File: src/rtl/oled_spi_tx.sv
// SSD1331 4-wire SPI byte transmitter with built-in panel RES sequencing.
// One byte plus D/C flag per valid/ready handshake, MSB first, SPI mode 0.
module oled_spi_tx #(
  parameter int CLK_DIV  = 10,
  parameter int CS_GAP   = 2,
  parameter int RES_LOW  = 25000,
  parameter int RES_WAIT = 25000
) (
  input  logic       CLK,
  input  logic       RST,
  input  logic [7:0] tx_data,
  input  logic       tx_dc,
  input  logic       tx_valid,
  output logic       tx_ready,
  output logic       init_done,
  output logic       DIN,
  output logic       OLED_CLK,
  output logic       CS,
  output logic       DC,
  output logic       RES,
  output logic [2:0] state_dbg
);

  // Handshake: a byte is taken on any posedge where tx_valid && tx_ready;
  // tx_ready is a registered flag that only rises in IDLE, and upstream must
  // hold tx_data/tx_dc stable while tx_valid is high and tx_ready is low.

  localparam int MAX_RES = (RES_LOW > RES_WAIT) ? RES_LOW : RES_WAIT;
  localparam int MAX_BIT = (CLK_DIV > CS_GAP) ? CLK_DIV : CS_GAP;
  localparam int CNT_MAX = (MAX_RES > MAX_BIT) ? MAX_RES : MAX_BIT;
  localparam int CNT_W   = $clog2(CNT_MAX + 1);

  localparam logic [CNT_W-1:0] RES_LO_LAST = CNT_W'(RES_LOW - 1);
  localparam logic [CNT_W-1:0] RES_HI_LAST = CNT_W'(RES_WAIT - 1);
  localparam logic [CNT_W-1:0] DIV_LAST    = CNT_W'(CLK_DIV - 1);
  localparam logic [CNT_W-1:0] GAP_LAST    = CNT_W'(CS_GAP - 1);

  typedef enum logic [2:0] {
    S_RES_LO = 3'd0,
    S_RES_HI = 3'd1,
    S_IDLE   = 3'd2,
    S_BIT_LO = 3'd3,
    S_BIT_HI = 3'd4,
    S_HOLD   = 3'd5,
    S_GAP    = 3'd6
  } state_t;

  state_t           state_q, state_d;
  logic [CNT_W-1:0] cnt_q, cnt_d;
  logic [2:0]       bit_q, bit_d;
  logic [6:0]       sh_q, sh_d;
  logic             ready_q, ready_d;
  logic             init_q, init_d;
  logic             din_q, din_d;
  logic             sclk_q, sclk_d;
  logic             cs_q, cs_d;
  logic             dc_q, dc_d;
  logic             res_q, res_d;

  assign tx_ready  = ready_q;
  assign init_done = init_q;
  assign DIN       = din_q;
  assign OLED_CLK  = sclk_q;
  assign CS        = cs_q;
  assign DC        = dc_q;
  assign RES       = res_q;
  assign state_dbg = state_q;

  always_ff @(posedge CLK) begin
    if (RST) begin
      state_q <= S_RES_LO;
      cnt_q   <= '0;
      bit_q   <= '0;
      sh_q    <= '0;
      ready_q <= 1'b0;
      init_q  <= 1'b0;
      din_q   <= 1'b0;
      sclk_q  <= 1'b0;
      cs_q    <= 1'b1;
      dc_q    <= 1'b0;
      res_q   <= 1'b0;
    end else begin
      state_q <= state_d;
      cnt_q   <= cnt_d;
      bit_q   <= bit_d;
      sh_q    <= sh_d;
      ready_q <= ready_d;
      init_q  <= init_d;
      din_q   <= din_d;
      sclk_q  <= sclk_d;
      cs_q    <= cs_d;
      dc_q    <= dc_d;
      res_q   <= res_d;
    end
  end

  always_comb begin
    state_d = state_q;
    cnt_d   = cnt_q;
    bit_d   = bit_q;
    sh_d    = sh_q;
    ready_d = ready_q;
    init_d  = init_q;
    din_d   = din_q;
    sclk_d  = sclk_q;
    cs_d    = cs_q;
    dc_d    = dc_q;
    res_d   = res_q;

    // Every phase counts 0..LAST from its entry edge and clears on exit.
    case (state_q)
      S_RES_LO: begin
        if (cnt_q == RES_LO_LAST) begin
          res_d   = 1'b1;
          cnt_d   = '0;
          state_d = S_RES_HI;
        end else begin
          cnt_d = cnt_q + 1'b1;
        end
      end
      S_RES_HI: begin
        if (cnt_q == RES_HI_LAST) begin
          init_d  = 1'b1;
          ready_d = 1'b1;
          cnt_d   = '0;
          state_d = S_IDLE;
        end else begin
          cnt_d = cnt_q + 1'b1;
        end
      end
      S_IDLE: begin
        if (tx_valid && ready_q) begin
          // Bit 7 goes straight to DIN; the shifter keeps only bits 6..0.
          sh_d    = tx_data[6:0];
          din_d   = tx_data[7];
          dc_d    = tx_dc;
          cs_d    = 1'b0;
          ready_d = 1'b0;
          bit_d   = '0;
          cnt_d   = '0;
          state_d = S_BIT_LO;
        end
      end
      S_BIT_LO: begin
        if (cnt_q == DIV_LAST) begin
          sclk_d  = 1'b1;
          cnt_d   = '0;
          state_d = S_BIT_HI;
        end else begin
          cnt_d = cnt_q + 1'b1;
        end
      end
      S_BIT_HI: begin
        if (cnt_q == DIV_LAST) begin
          sclk_d = 1'b0;
          cnt_d  = '0;
          if (bit_q == 3'd7) begin
            state_d = S_HOLD;
          end else begin
            din_d   = sh_q[6];
            sh_d    = {sh_q[5:0], 1'b0};
            bit_d   = bit_q + 1'b1;
            state_d = S_BIT_LO;
          end
        end else begin
          cnt_d = cnt_q + 1'b1;
        end
      end
      S_HOLD: begin
        if (cnt_q == DIV_LAST) begin
          cs_d    = 1'b1;
          cnt_d   = '0;
          state_d = S_GAP;
        end else begin
          cnt_d = cnt_q + 1'b1;
        end
      end
      S_GAP: begin
        if (cnt_q == GAP_LAST) begin
          ready_d = 1'b1;
          cnt_d   = '0;
          state_d = S_IDLE;
        end else begin
          cnt_d = cnt_q + 1'b1;
        end
      end
      default: begin
        state_d = S_RES_LO;
        cnt_d   = '0;
      end
    endcase
  end

endmodule

File: config.mk
export PLATFORM = asap7
export DESIGN_NAME = oled_spi_tx
export DESIGN_NICKNAME = d
export VERILOG_FILES = /design/src/rtl/oled_spi_tx.sv
export SDC_FILE = /design/constraint.sdc
export NUM_CORES = 1
export LEC_CHECK = 0
export BUFFER_PORTS_ARGS = -buffer_cell BUFx4_ASAP7_75t_R
export CORE_ASPECT_RATIO = 0.8
export CORE_MARGIN = 0.75
export CORE_UTILIZATION = 35
export CORNER = TC
export CTS_BUF_LIST = BUFx16f_ASAP7_75t_R
export CTS_CLUSTER_DIAMETER = 50
export CTS_CLUSTER_SIZE = 14
export DETAILED_ROUTE_END_ITERATION = 12
export PLACE_DENSITY = 0.61
export SLEW_MARGIN = 5
export SYNTH_ARGS = -nofsm -noshare
export SYNTH_HDL_FRONTEND = slang
export SYNTH_SLANG_ARGS = --single-unit
File: constraint.sdc
# times in ps, capacitances in fF
create_clock -name CLK -period 453 [get_ports CLK]
set_input_delay 45.3 -clock CLK [delete_from_list [all_inputs] [get_ports CLK]]
set_output_delay 45.3 -clock CLK [all_outputs]
set_load 5 [all_outputs]
==> qor.csv, run 1 <==
metric;value;unit
status;completed;
Crit Path Max Fanout;21;
top-count cell post-synth;DFFHQNx1;
Min-Delay Path Class;in2reg;
flop-to-flop setup slack;98;ps
P&R area growth vs syn;15.4;%
Final setup viols;0;
r2r endpoint;bit_q[2];
die width;11.6;um
vertical die dimension;9.55;um
largest family of logic cells by synthesized area;simple AND/OR/NAND/NOR gates;
max-slew violation count;0;
synth unique cells;35;
count of antenna-violating nets left after detailed routing;0;
Setup Fix Bufs, Post-CTS;0;
sequential element share of the synthesized area;36.0;%
Startpoint Class;register;
clock sinks;35;
core area;78.6;um2
CTS tree;built;
relative slew slack;45.7;%
R2R Path Start;state_dbg[2];
cts repair resizes;0;
Via density;6.25;
IO Count;22;
complex-gate fraction of the synthesized area;19.2;%
Leak;33.0;nW
RSZ-0062 raised after global routing;false;
first-pass GRT wire length;771;um
share of layout cells above drive strength 1;33.5;%
Max Cap Viol;0;
Synth area leader;DFFHQNx1;
vias in the first global route;1706;
Congestion Overflow GR;0;
M4 Routed Length;27;um
minimum clock period;355;ps
power per cell area;6740;nW/um2
fin area;32.7;um2
WL M3;191;um
gpl congestion;0.520;
routed len/inst;1.59;um
First-pass DRT Iterations;2;
root buffer cell;BUFx16f;
cells after synthesis;214;
maximum VDD drop;0.00239;V
Final nets;241;
DRT M2 WL;227;um
Syn Area/Cell;0.132;um2
post-synthesis adder-cell area fraction;0;%
# diodes;0;
largest net degree at the start of global routing;22;
Skew-Pair Late Insertion Delay;40;ps
CP Capture Type;register;
r2r worst-path depth;6;
end of the critical path;bit_q[2];
Tightest Pin Transition;174;ps
placed cell area;30.9;um2
Critical Path AT;380;ps
ys flop type;DFFHQNx1;
Post-Syn Nets;226;
Die ar.;110;um2
H-tree depth;2;
Crit Path Category;reg2reg;
f_max;2820;MHz
Initial Util;36.0;%
clock tree buffer depth;2;
DR vias;1801;
Worst setup startpoint;state_dbg[2];
drt drc;0;
top layer in use;M5;
num rows;29;
WL final;458;um
# port buffers;21;
fin crit share;78.4;%
hold buffers post-CTS;0;
required time of the critical path;478;ps
Max Clock Skew;2.69;ps
drt first-iter violations;89;
CTS buffer count;5;
Total Routing Usage GR;5.42;%
Cell Area, Synth;28.3;um2
setup tns final;0;ps
Fillers;379;
warnings from Yosys;1;
FF+latch count, synth;35;
XOR/XNOR share of the synthesized area;4.53;%
final hold violations;0;
asr flop ratio synth;0;%
largest cells by area after synthesis;DFFHQNx1 (36%), NAND2x1 (6.2%), AO21x1 (4.3%), AND2x4 (4.1%), OA211x2 (4.1%);
Yosys top cell area share;36.0;%
clk slew on worst S/H paths;10;ps
area fraction in and, or, nand and nor cells after synthesis;32.1;%
detailed placement HPWL;329;um
top post-synthesis cells by count;DFFHQNx1 (35), NAND2x1 (20), INVx1 (18), AO21x1 (14);
## flip-flops by register name (all words and copies together), names as in the netlist
register   cells
RES            1
state_dbg      3
bit_q          3
CS             1
tx_ready       1
cnt_q         15
init_done      1
OLED_CLK       1
sh_q           7
DIN            1
DC             1
## layout by cell type, fill, tap and decap left out, types with 2 or more instances in the layout
cell type,instances
OR2x2,2
OR3x1,9
OA211x2,10
OA21x2,3
BUFx4,21
AOI21x1,8
BUFx16f,5
DFFHQNx1,35
AND4x1,4
AO211x2,2
AND2x4,8
INVx3,2
AND3x1,9
OR4x1,11
NAND3x1,2
INVx2,3
OAI21x1,8
AND2x2,6
NAND2x1,20
AND3x2,2
XNOR2x2,3
INVx1,18
NOR2x1,11
AO21x1,14
XOR2x2,5
## worst max-delay path: stages, from the launching register on
cell and delay (ps):
DFFHQNx1 86, INVx3 29, AND3x1 49, NAND3x1 15, AO221x1 88, OR4x1 56, AOI21x1 13
## worst min-delay path by stage
stage,start,endpoint,depth (start not counted)
finish,RST,RES,2
global route,RST,sh_q[0],2
detailed placement,RES,RES,1
global placement,RES,RES,1
floorplan,RES,RES,1
CTS,RST,RES,2
## where the power goes
| part | switching [mW] | internal, mW |
|---|---|---|
| logic | 0.00412 | 0.00474 |
| clock network | 0.0395 | 0.0780 |
| registers | 0.000767 | 0.0934 |
| total | 0.0443 | 0.176 |
## metrics by stage
step	setup slack (ps)	hold WS, ps	utilization (%)	cells	power [mW]
2_1_floorplan	154	51.9	-	214	0.102
3_3_place_gp	97.2	53.6	39.3	280	0.105
3_5_place_dp	95.9	53.7	39.3	280	0.105
4_1_cts	98.5	35.0	41.6	288	0.223
5_1_grt	84.0	36.7	41.6	288	0.226
6_report	98.0	35.6	41.6	288	0.221
## cells by family (layout without fill, tap and decap cells)
| logic type | after synthesis | after routing |
|---|---|---|
| compound gates | 48 | 48 |
| xor+xnor | 8 | 8 |
| buf+inv | 34 | 50 |
| flops | 35 | 35 |
| simple gates | 89 | 89 |
## layer usage
layer	vias to the layer above	GRT usage (%)
M2	958	13.7
M3	64	9.08
M5	0	1.91
M1	765	-
M4	14	1.84
M6	0	0
M7	-	0
## cell type report
cell class	count	area, um2	area share (%)
inverters	21	1.04	3.17
clock inverters	3	0.190	0.580
well taps	58	1.69	5.17
repair buffers	21	2.14	6.55
multi-input cells	145	15.8	48.4
flip-flops and latches	35	10.2	31.2
clock buffers	5	1.60	4.90
(Power assumes the default switching activity.)
==> run 2: changes to the inputs <==
--- a/config.mk
+++ b/config.mk
@@ -5,6 +5,7 @@
 export SDC_FILE = /design/constraint.sdc
 export NUM_CORES = 1
 export LEC_CHECK = 0
+export ABC_AREA = 1
 export BUFFER_PORTS_ARGS = -buffer_cell BUFx4_ASAP7_75t_R
 export CORE_ASPECT_RATIO = 0.8
 export CORE_MARGIN = 0.75
@@ -14,7 +15,7 @@
 export CTS_CLUSTER_DIAMETER = 50
 export CTS_CLUSTER_SIZE = 14
 export DETAILED_ROUTE_END_ITERATION = 12
-export PLACE_DENSITY = 0.61
+export PLACE_DENSITY = 0.6
 export SLEW_MARGIN = 5
 export SYNTH_ARGS = -nofsm -noshare
 export SYNTH_HDL_FRONTEND = slang
==> constraint.sdc (replaced) <==
# times in ps, capacitances in fF
create_clock -name CLK -period 330 [get_ports CLK]
set_input_delay 33 -clock CLK [delete_from_list [all_inputs] [get_ports CLK]]
set_output_delay 33 -clock CLK [all_outputs]
set_load 5 [all_outputs]
==> qor.csv, run 2 <==
metric;value;unit;change
status;completed;;
relative slew slack;60.4;%;+15 points
top post-synthesis cells by count;NAND2x1 (49), INVx1 (40), NOR2x1 (39), DFFHQNx1 (35), OAI21x1 (26);;
Startpoint Class;register;;
maximum VDD drop;0.00351;V;+47%
first-pass GRT wire length;1.06;mm;+38%
Clk network pwr share;52.6;%;-0.7 points
Via density;6.06;;-3.1%
Congestion Overflow GR;0;;unchanged
cts repair resizes;0;;unchanged
WL final;634;um;+38%
Leak;42.5;nW;+29%
top-count cell post-synth;NAND2x1;;
fin crit share;93.2;%;+15 points
most frequent cells in the layout;NAND2x1 (49), INVx1 (42), NOR2x1 (39);;
sequential element share of the synthesized area;27.1;%;-8.9 points
Die ar.;141;um2;+28%
die width;13.1;um;+13%
Syn Area/Cell;0.120;um2;-9.2%
num rows;34;;+17%
CTS buffer count;5;;unchanged
most flop-heavy register;cnt_q;;
Psw;0.0645;mW;+46%
power per cell area;7110;nW/um2;+5.5%
count of antenna-violating nets left after detailed routing;0;;unchanged
warnings from Yosys;1;;unchanged
RSZ-0062 raised after global routing;false;;
Total Routing Usage GR;6.05;%;+0.63 points
M4 Routed Length;36;um;+33%
ys flop type;DFFHQNx1;;
flop-to-flop setup slack;23;ps;-75 ps
combinational power share;5.2;%;+1.2 points
Min-Delay Path Class;in2reg;;
asr flop ratio synth;0;%;unchanged
IO Count;22;;unchanged
Post-Syn Nets;325;;+44%
max FFs per register;15;;unchanged
H-tree depth;2;;unchanged
drt first-iter violations;59;;-34%
Top Registers;cnt_q (15), sh_q (7);;
routed len/inst;1.56;um;-2.0%
commonest non-fill, non-tap cell in the layout;NAND2x1;;
Max Cap Viol;0;;unchanged
Max Clock Skew;2.80;ps;+0.118 ps
Synth area leader;DFFHQNx1;;
r2r worst-path depth;10;;+4
detailed placement HPWL;495;um;+50%
cell-internal power;0.241;mW;+37%
root buffer cell;BUFx16f;;
Crit Path Category;reg2reg;;
FF+latch count, synth;35;;unchanged
Setup Fix Bufs, Post-CTS;0;;unchanged
required time of the critical path;354;ps;-124 ps
share of layout cells above drive strength 1;25.4;%;-8.1 points
Tightest Pin Transition;127;ps;-46.8 ps
max-slew violation count;0;;unchanged
core area;106;um2;+35%
Fillers;512;;+35%
CP Capture Type;register;;
synth unique cells;28;;-20%
DR vias;2465;;+37%
Cell Area, Synth;37.6;um2;+33%
vertical die dimension;10.8;um;+13%
Final setup viols;0;;unchanged
cells after synthesis;313;;+46%
total power;0.306;mW;+39%
clk slew on worst S/H paths;10;ps;about the same
f_max;3250;MHz;+15%
largest cells by area after synthesis;DFFHQNx1 (27%), NAND2x1 (11%), NOR2x1 (9.1%), NAND3x1 (8.1%), OAI21x1 (8.1%);;
# diodes;0;;unchanged
Critical Path AT;331;ps;-49 ps
setup tns final;0;ps;unchanged
Skew-Pair Late Insertion Delay;40;ps;about the same
P&R area growth vs syn;14.2;%;
clock sinks;35;;unchanged
Yosys top cell area share;27.1;%;-8.9 points
clock tree buffer depth;2;;unchanged
Initial Util;35.5;%;-0.57 points
minimum clock period;307;ps;-47.6 ps
Final nets;350;;+45%
sw frac;21.1;%;+1.0 points
largest net degree at the start of global routing;19;;-14%
gpl congestion;0.543;;+4.4%
CTS tree;built;;
drt drc;0;;unchanged
DRT M2 WL;296;um;+30%
# port buffers;21;;unchanged
Seq pwr share;42.2;%;-0.5 points
vias in the first global route;2340;;+37%
Crit Path Max Fanout;11;;-48%
final hold violations;0;;unchanged
First-pass DRT Iterations;2;;unchanged
WL M3;286;um;+50%
hold buffers post-CTS;0;;unchanged
hold depth;2;;unchanged
==> run 2: changes by cell type in the layout (fill, tap and decap cells not counted), sizes merged, moves of 15 or more <==
cell,previous run,this run
AOI21,8,23
NOR2,11,49
INV,24,49
NAND3,2,19
NAND2,20,51
OAI21,8,26
==> run 2: kinds of logic after synthesis <==
family	synth area share, %
and+or+nand+nor	40.6
xor gates and xnor gates	3.41
DFF	27.1
buffers and inverters	9.57
AOI/OAI and AO/OA	19.3
==> run 2: area by class of cell <==
| cell class | instances | area [um2] | share of cell area [%] |
|---|---|---|---|
| flip-flops and latches | 35 | 10.2 | 23.7 |
| repair buffers | 30 | 2.93 | 6.82 |
| inverters | 46 | 2.29 | 5.33 |
| multi-input cells | 220 | 23.8 | 55.4 |
| well taps | 68 | 1.98 | 4.61 |
| clock buffers | 5 | 1.60 | 3.73 |
| clock inverters | 3 | 0.146 | 0.339 |
==> run 2: per-stage QoR <==
| step | utilization [%] | cell area, um2 | instances | hold WS [ps] | setup slack, ps |
|---|---|---|---|---|---|
| 2_1_floorplan | - | 37.6 | 313 | 51.9 | 29.8 |
| 3_3_place_gp | 38.9 | 41.2 | 399 | 54.0 | 22.1 |
| 3_5_place_dp | 38.9 | 41.2 | 399 | 54.4 | 21.1 |
| 4_1_cts | 40.5 | 43.0 | 407 | 32.2 | 21.9 |
| 5_1_grt | 40.5 | 43.0 | 407 | 32.9 | 4.37 |
| 6_report | 40.5 | 43.0 | 407 | 32.4 | 22.6 |
==> run 2: power groups by stage <==
| stage | clock network (mW) | registers, mW | logic [mW] |
|---|---|---|---|
| after floorplan | 0 | 0.132 | 0.0126 |
| after global placement | 0 | 0.132 | 0.0159 |
| after detailed placement | 0 | 0.132 | 0.0159 |
| after CTS | 0.163 | 0.129 | 0.0160 |
| after global routing | 0.168 | 0.129 | 0.0166 |
| final | 0.161 | 0.129 | 0.0158 |
==> run 2: layer usage <==
metal  part of all wire, %  vias up  global-route usage (%)
M1                       -     1027                       -
M2                      47     1332                    14.7
M3                      45       87                    11.2
M4                     5.7       19                    1.95
M5                     2.2        0                    1.58
M6                       0        0                       0
M7                       0        -                       0
==> run 2: worst max-delay path: stages, from the launching register on <==
cell	delay, ps
DFFHQNx1	73
INVx3	24
NAND2x1	18
NOR2x1	31
INVx1	29
NAND2x1	20
NAND3x1	14
INVx1	11
BUFx3	37
NAND3x1	16
AOI21x1	14
==> run 2: path summary, 6_finish.rpt <==
kind,start,end
hold / removal,RST,state_dbg[2]
setup reg to reg,state_dbg[2],sh_q[2]
hold reg to reg,RES,RES
setup / recovery,state_dbg[2],sh_q[2]
==> run 3: changes to the inputs <==
--- a/config.mk
+++ b/config.mk
@@ -7,6 +7,7 @@
 export LEC_CHECK = 0
 export ABC_AREA = 1
 export BUFFER_PORTS_ARGS = -buffer_cell BUFx4_ASAP7_75t_R
+export CAP_MARGIN = 15
 export CORE_ASPECT_RATIO = 0.8
 export CORE_MARGIN = 0.75
 export CORE_UTILIZATION = 35
@@ -16,6 +17,7 @@
 export CTS_CLUSTER_SIZE = 14
 export DETAILED_ROUTE_END_ITERATION = 12
 export PLACE_DENSITY = 0.6
+export REMOVE_ABC_BUFFERS = 1
 export SLEW_MARGIN = 5
 export SYNTH_ARGS = -nofsm -noshare
 export SYNTH_HDL_FRONTEND = slang
==> qor.csv, run 3 (same netlist as run 2, synthesis figures left out) <==
metric;value;unit;change
CTS buffer count;5;;unchanged
CP cell instances;INVx1 > NAND2x1 > NOR2x1 > AOI21x1 > NOR2x1 > AO21x2 > NOR2x1;;
H-tree depth;2;;unchanged
clk slew on worst S/H paths;13;ps;+2 ps
Max Clock Skew;3.57;ps;+0.763 ps
Final setup viols;0;;unchanged
gpl congestion;0.571;;+5.2%
fin crit share;92.7;%;-0.51 points
CP top delay family;simple AND/OR/NAND/NOR gates;;
# diodes;0;;unchanged
Setup Fix Bufs, Post-CTS;0;;unchanged
power per cell area;7610;nW/um2;+7.0%
Leak;43.5;nW;+2.3%
First-pass DRT Iterations;3;;+1
largest net degree at the start of global routing;19;;unchanged
minimum clock period;306;ps;-1.67 ps
count of antenna-violating nets left after detailed routing;0;;unchanged
maximum VDD drop;0.00269;V;-23%
status;completed;;
Buf+Inv Stages, Crit Path;1;;-3
Congestion Overflow GR;0;;unchanged
Critical Path AT;331;ps;about the same
hold_ws;27.6;ps;-4.82 ps
# port buffers;21;;unchanged
clock tree buffer depth;2;;unchanged
Final nets;352;;+0.57%
f_max;3270;MHz;+0.55%
Min-Delay Path Class;in2reg;;
Crit Path Category;reg2reg;;
CP Capture Type;register;;
WL final;628;um;-0.95%
first-pass GRT wire length;1.06;mm;unchanged
P&R area growth vs syn;15.5;%;
Skew-Pair Late Insertion Delay;41;ps;about the same
total power;0.331;mW;+8.2%
share of layout cells above drive strength 1;26.4;%;+1.0 points
most flop-heavy register;cnt_q;;
Total Routing Usage GR;6.03;%;-0.017 points
DRT M2 WL;301;um;+1.7%
Fillers;510;;-0.39%
most used cell, CP;NOR2x1;;
RSZ-0062 raised after global routing;false;;
Startpoint Class;register;;
root buffer cell;BUFx16f;;
commonest non-fill, non-tap cell in the layout;NAND2x1;;
M4 Routed Length;41;um;+14%
drt first-iter violations;44;;-25%
num rows;34;;unchanged
drt drc;0;;unchanged
DR vias;2474;;+0.37%
required time of the critical path;355;ps;about the same
max incr delay on CP;68;ps;-5 ps
fin area;43.5;um2;+1.2%
hold buffers post-CTS;0;;unchanged
vertical die dimension;10.8;um;unchanged
WL M3;270;um;-5.6%
Die ar.;141;um2;unchanged
IO Count;22;;unchanged
max-slew violation count;0;;unchanged
relative slew slack;59.5;%;-0.86 points
CTS tree;built;;
Initial Util;35.5;%;unchanged
die width;13.1;um;unchanged
placed cell area;41.4;um2;+0.42%
final hold violations;0;;unchanged
flop-to-flop setup slack;24;ps;+2 ps
vias in the first global route;2334;;-0.26%
Crit Path Max Fanout;13;;+2
clock sinks;35;;unchanged
Tightest Pin Transition;130;ps;+2.75 ps
detailed placement HPWL;504;um;+1.9%
Top Registers;cnt_q (15), sh_q (7);;
routed len/inst;1.54;um;-1.4%
Via density;6.05;;-0.13%
Max Cap Viol;0;;unchanged
max FFs per register;15;;unchanged
Cells after DPL;401;;+0.50%
core area;106;um2;unchanged
CP max-delay cell;AO21x2;;
most frequent cells in the layout;NAND2x1 (49), INVx1 (40), NOR2x1 (39);;
cts repair resizes;0;;unchanged
Final Non-Filler Cells;409;;+0.49%
## run 3: changes by cell type in the layout (fill, tap and decap cells not counted)
cell     delta
BUFx16f     +1
BUFx3       +2
INVx1       -2
INVx2       -1
INVx3       +2
## run 3: power by group
group	internal (mW)	switching (mW)
Sequential	0.128	0.00109
Combinational	0.00684	0.00896
Clock	0.127	0.0587
## run 3: per-layer routing
layer  track usage (%)  up-vias  part of all wire (%)
M1                   -     1031                     -
M2                15.3     1328                    48
M3                10.8       95                    43
M4                1.69       20                   6.5
M5                1.64        0                   2.2
M6                   0        0                     0
M7                   0        -                     0
## run 3: final timing paths
kind / from / end / cells after the start
hold reg to reg: RES / RES / 1
setup reg to reg: cnt_q[2] / cnt_q[1] / 7
hold / removal: RST / sh_q[0] / 2
setup / recovery: cnt_q[2] / cnt_q[1] / 7
## run 3: worst register-to-register path, stage by stage, from the launching register on
cell and delay [ps]:
DFFHQNx1 64, INVx1 27, NAND2x1 41, NOR2x1 31
AOI21x1 17, NOR2x1 17, AO21x2 68, NOR2x1 26
## run 3: through the flow
step | TNS, ps | setup slack (ps) | utilization, %
detailed placement | 0 | 23.9 | 39.0
global placement | 0 | 24.3 | 39.0
global route | 0 | 6.91 | 41.0
finish | 0 | 24.2 | 41.0
CTS | 0 | 23.0 | 41.0
floorplan | -1302 | -118 | -
## run 3: final cells by class
class	count	area (um2)	share of cell area [%]
timing repair buffer	32	3.11	7.14
multi-input combinational	220	23.8	54.8
sequential	35	10.2	23.5
clock buffer	6	1.92	4.43
inverter	46	2.29	5.26
tap	68	1.98	4.56
clock inverter	2	0.146	0.335
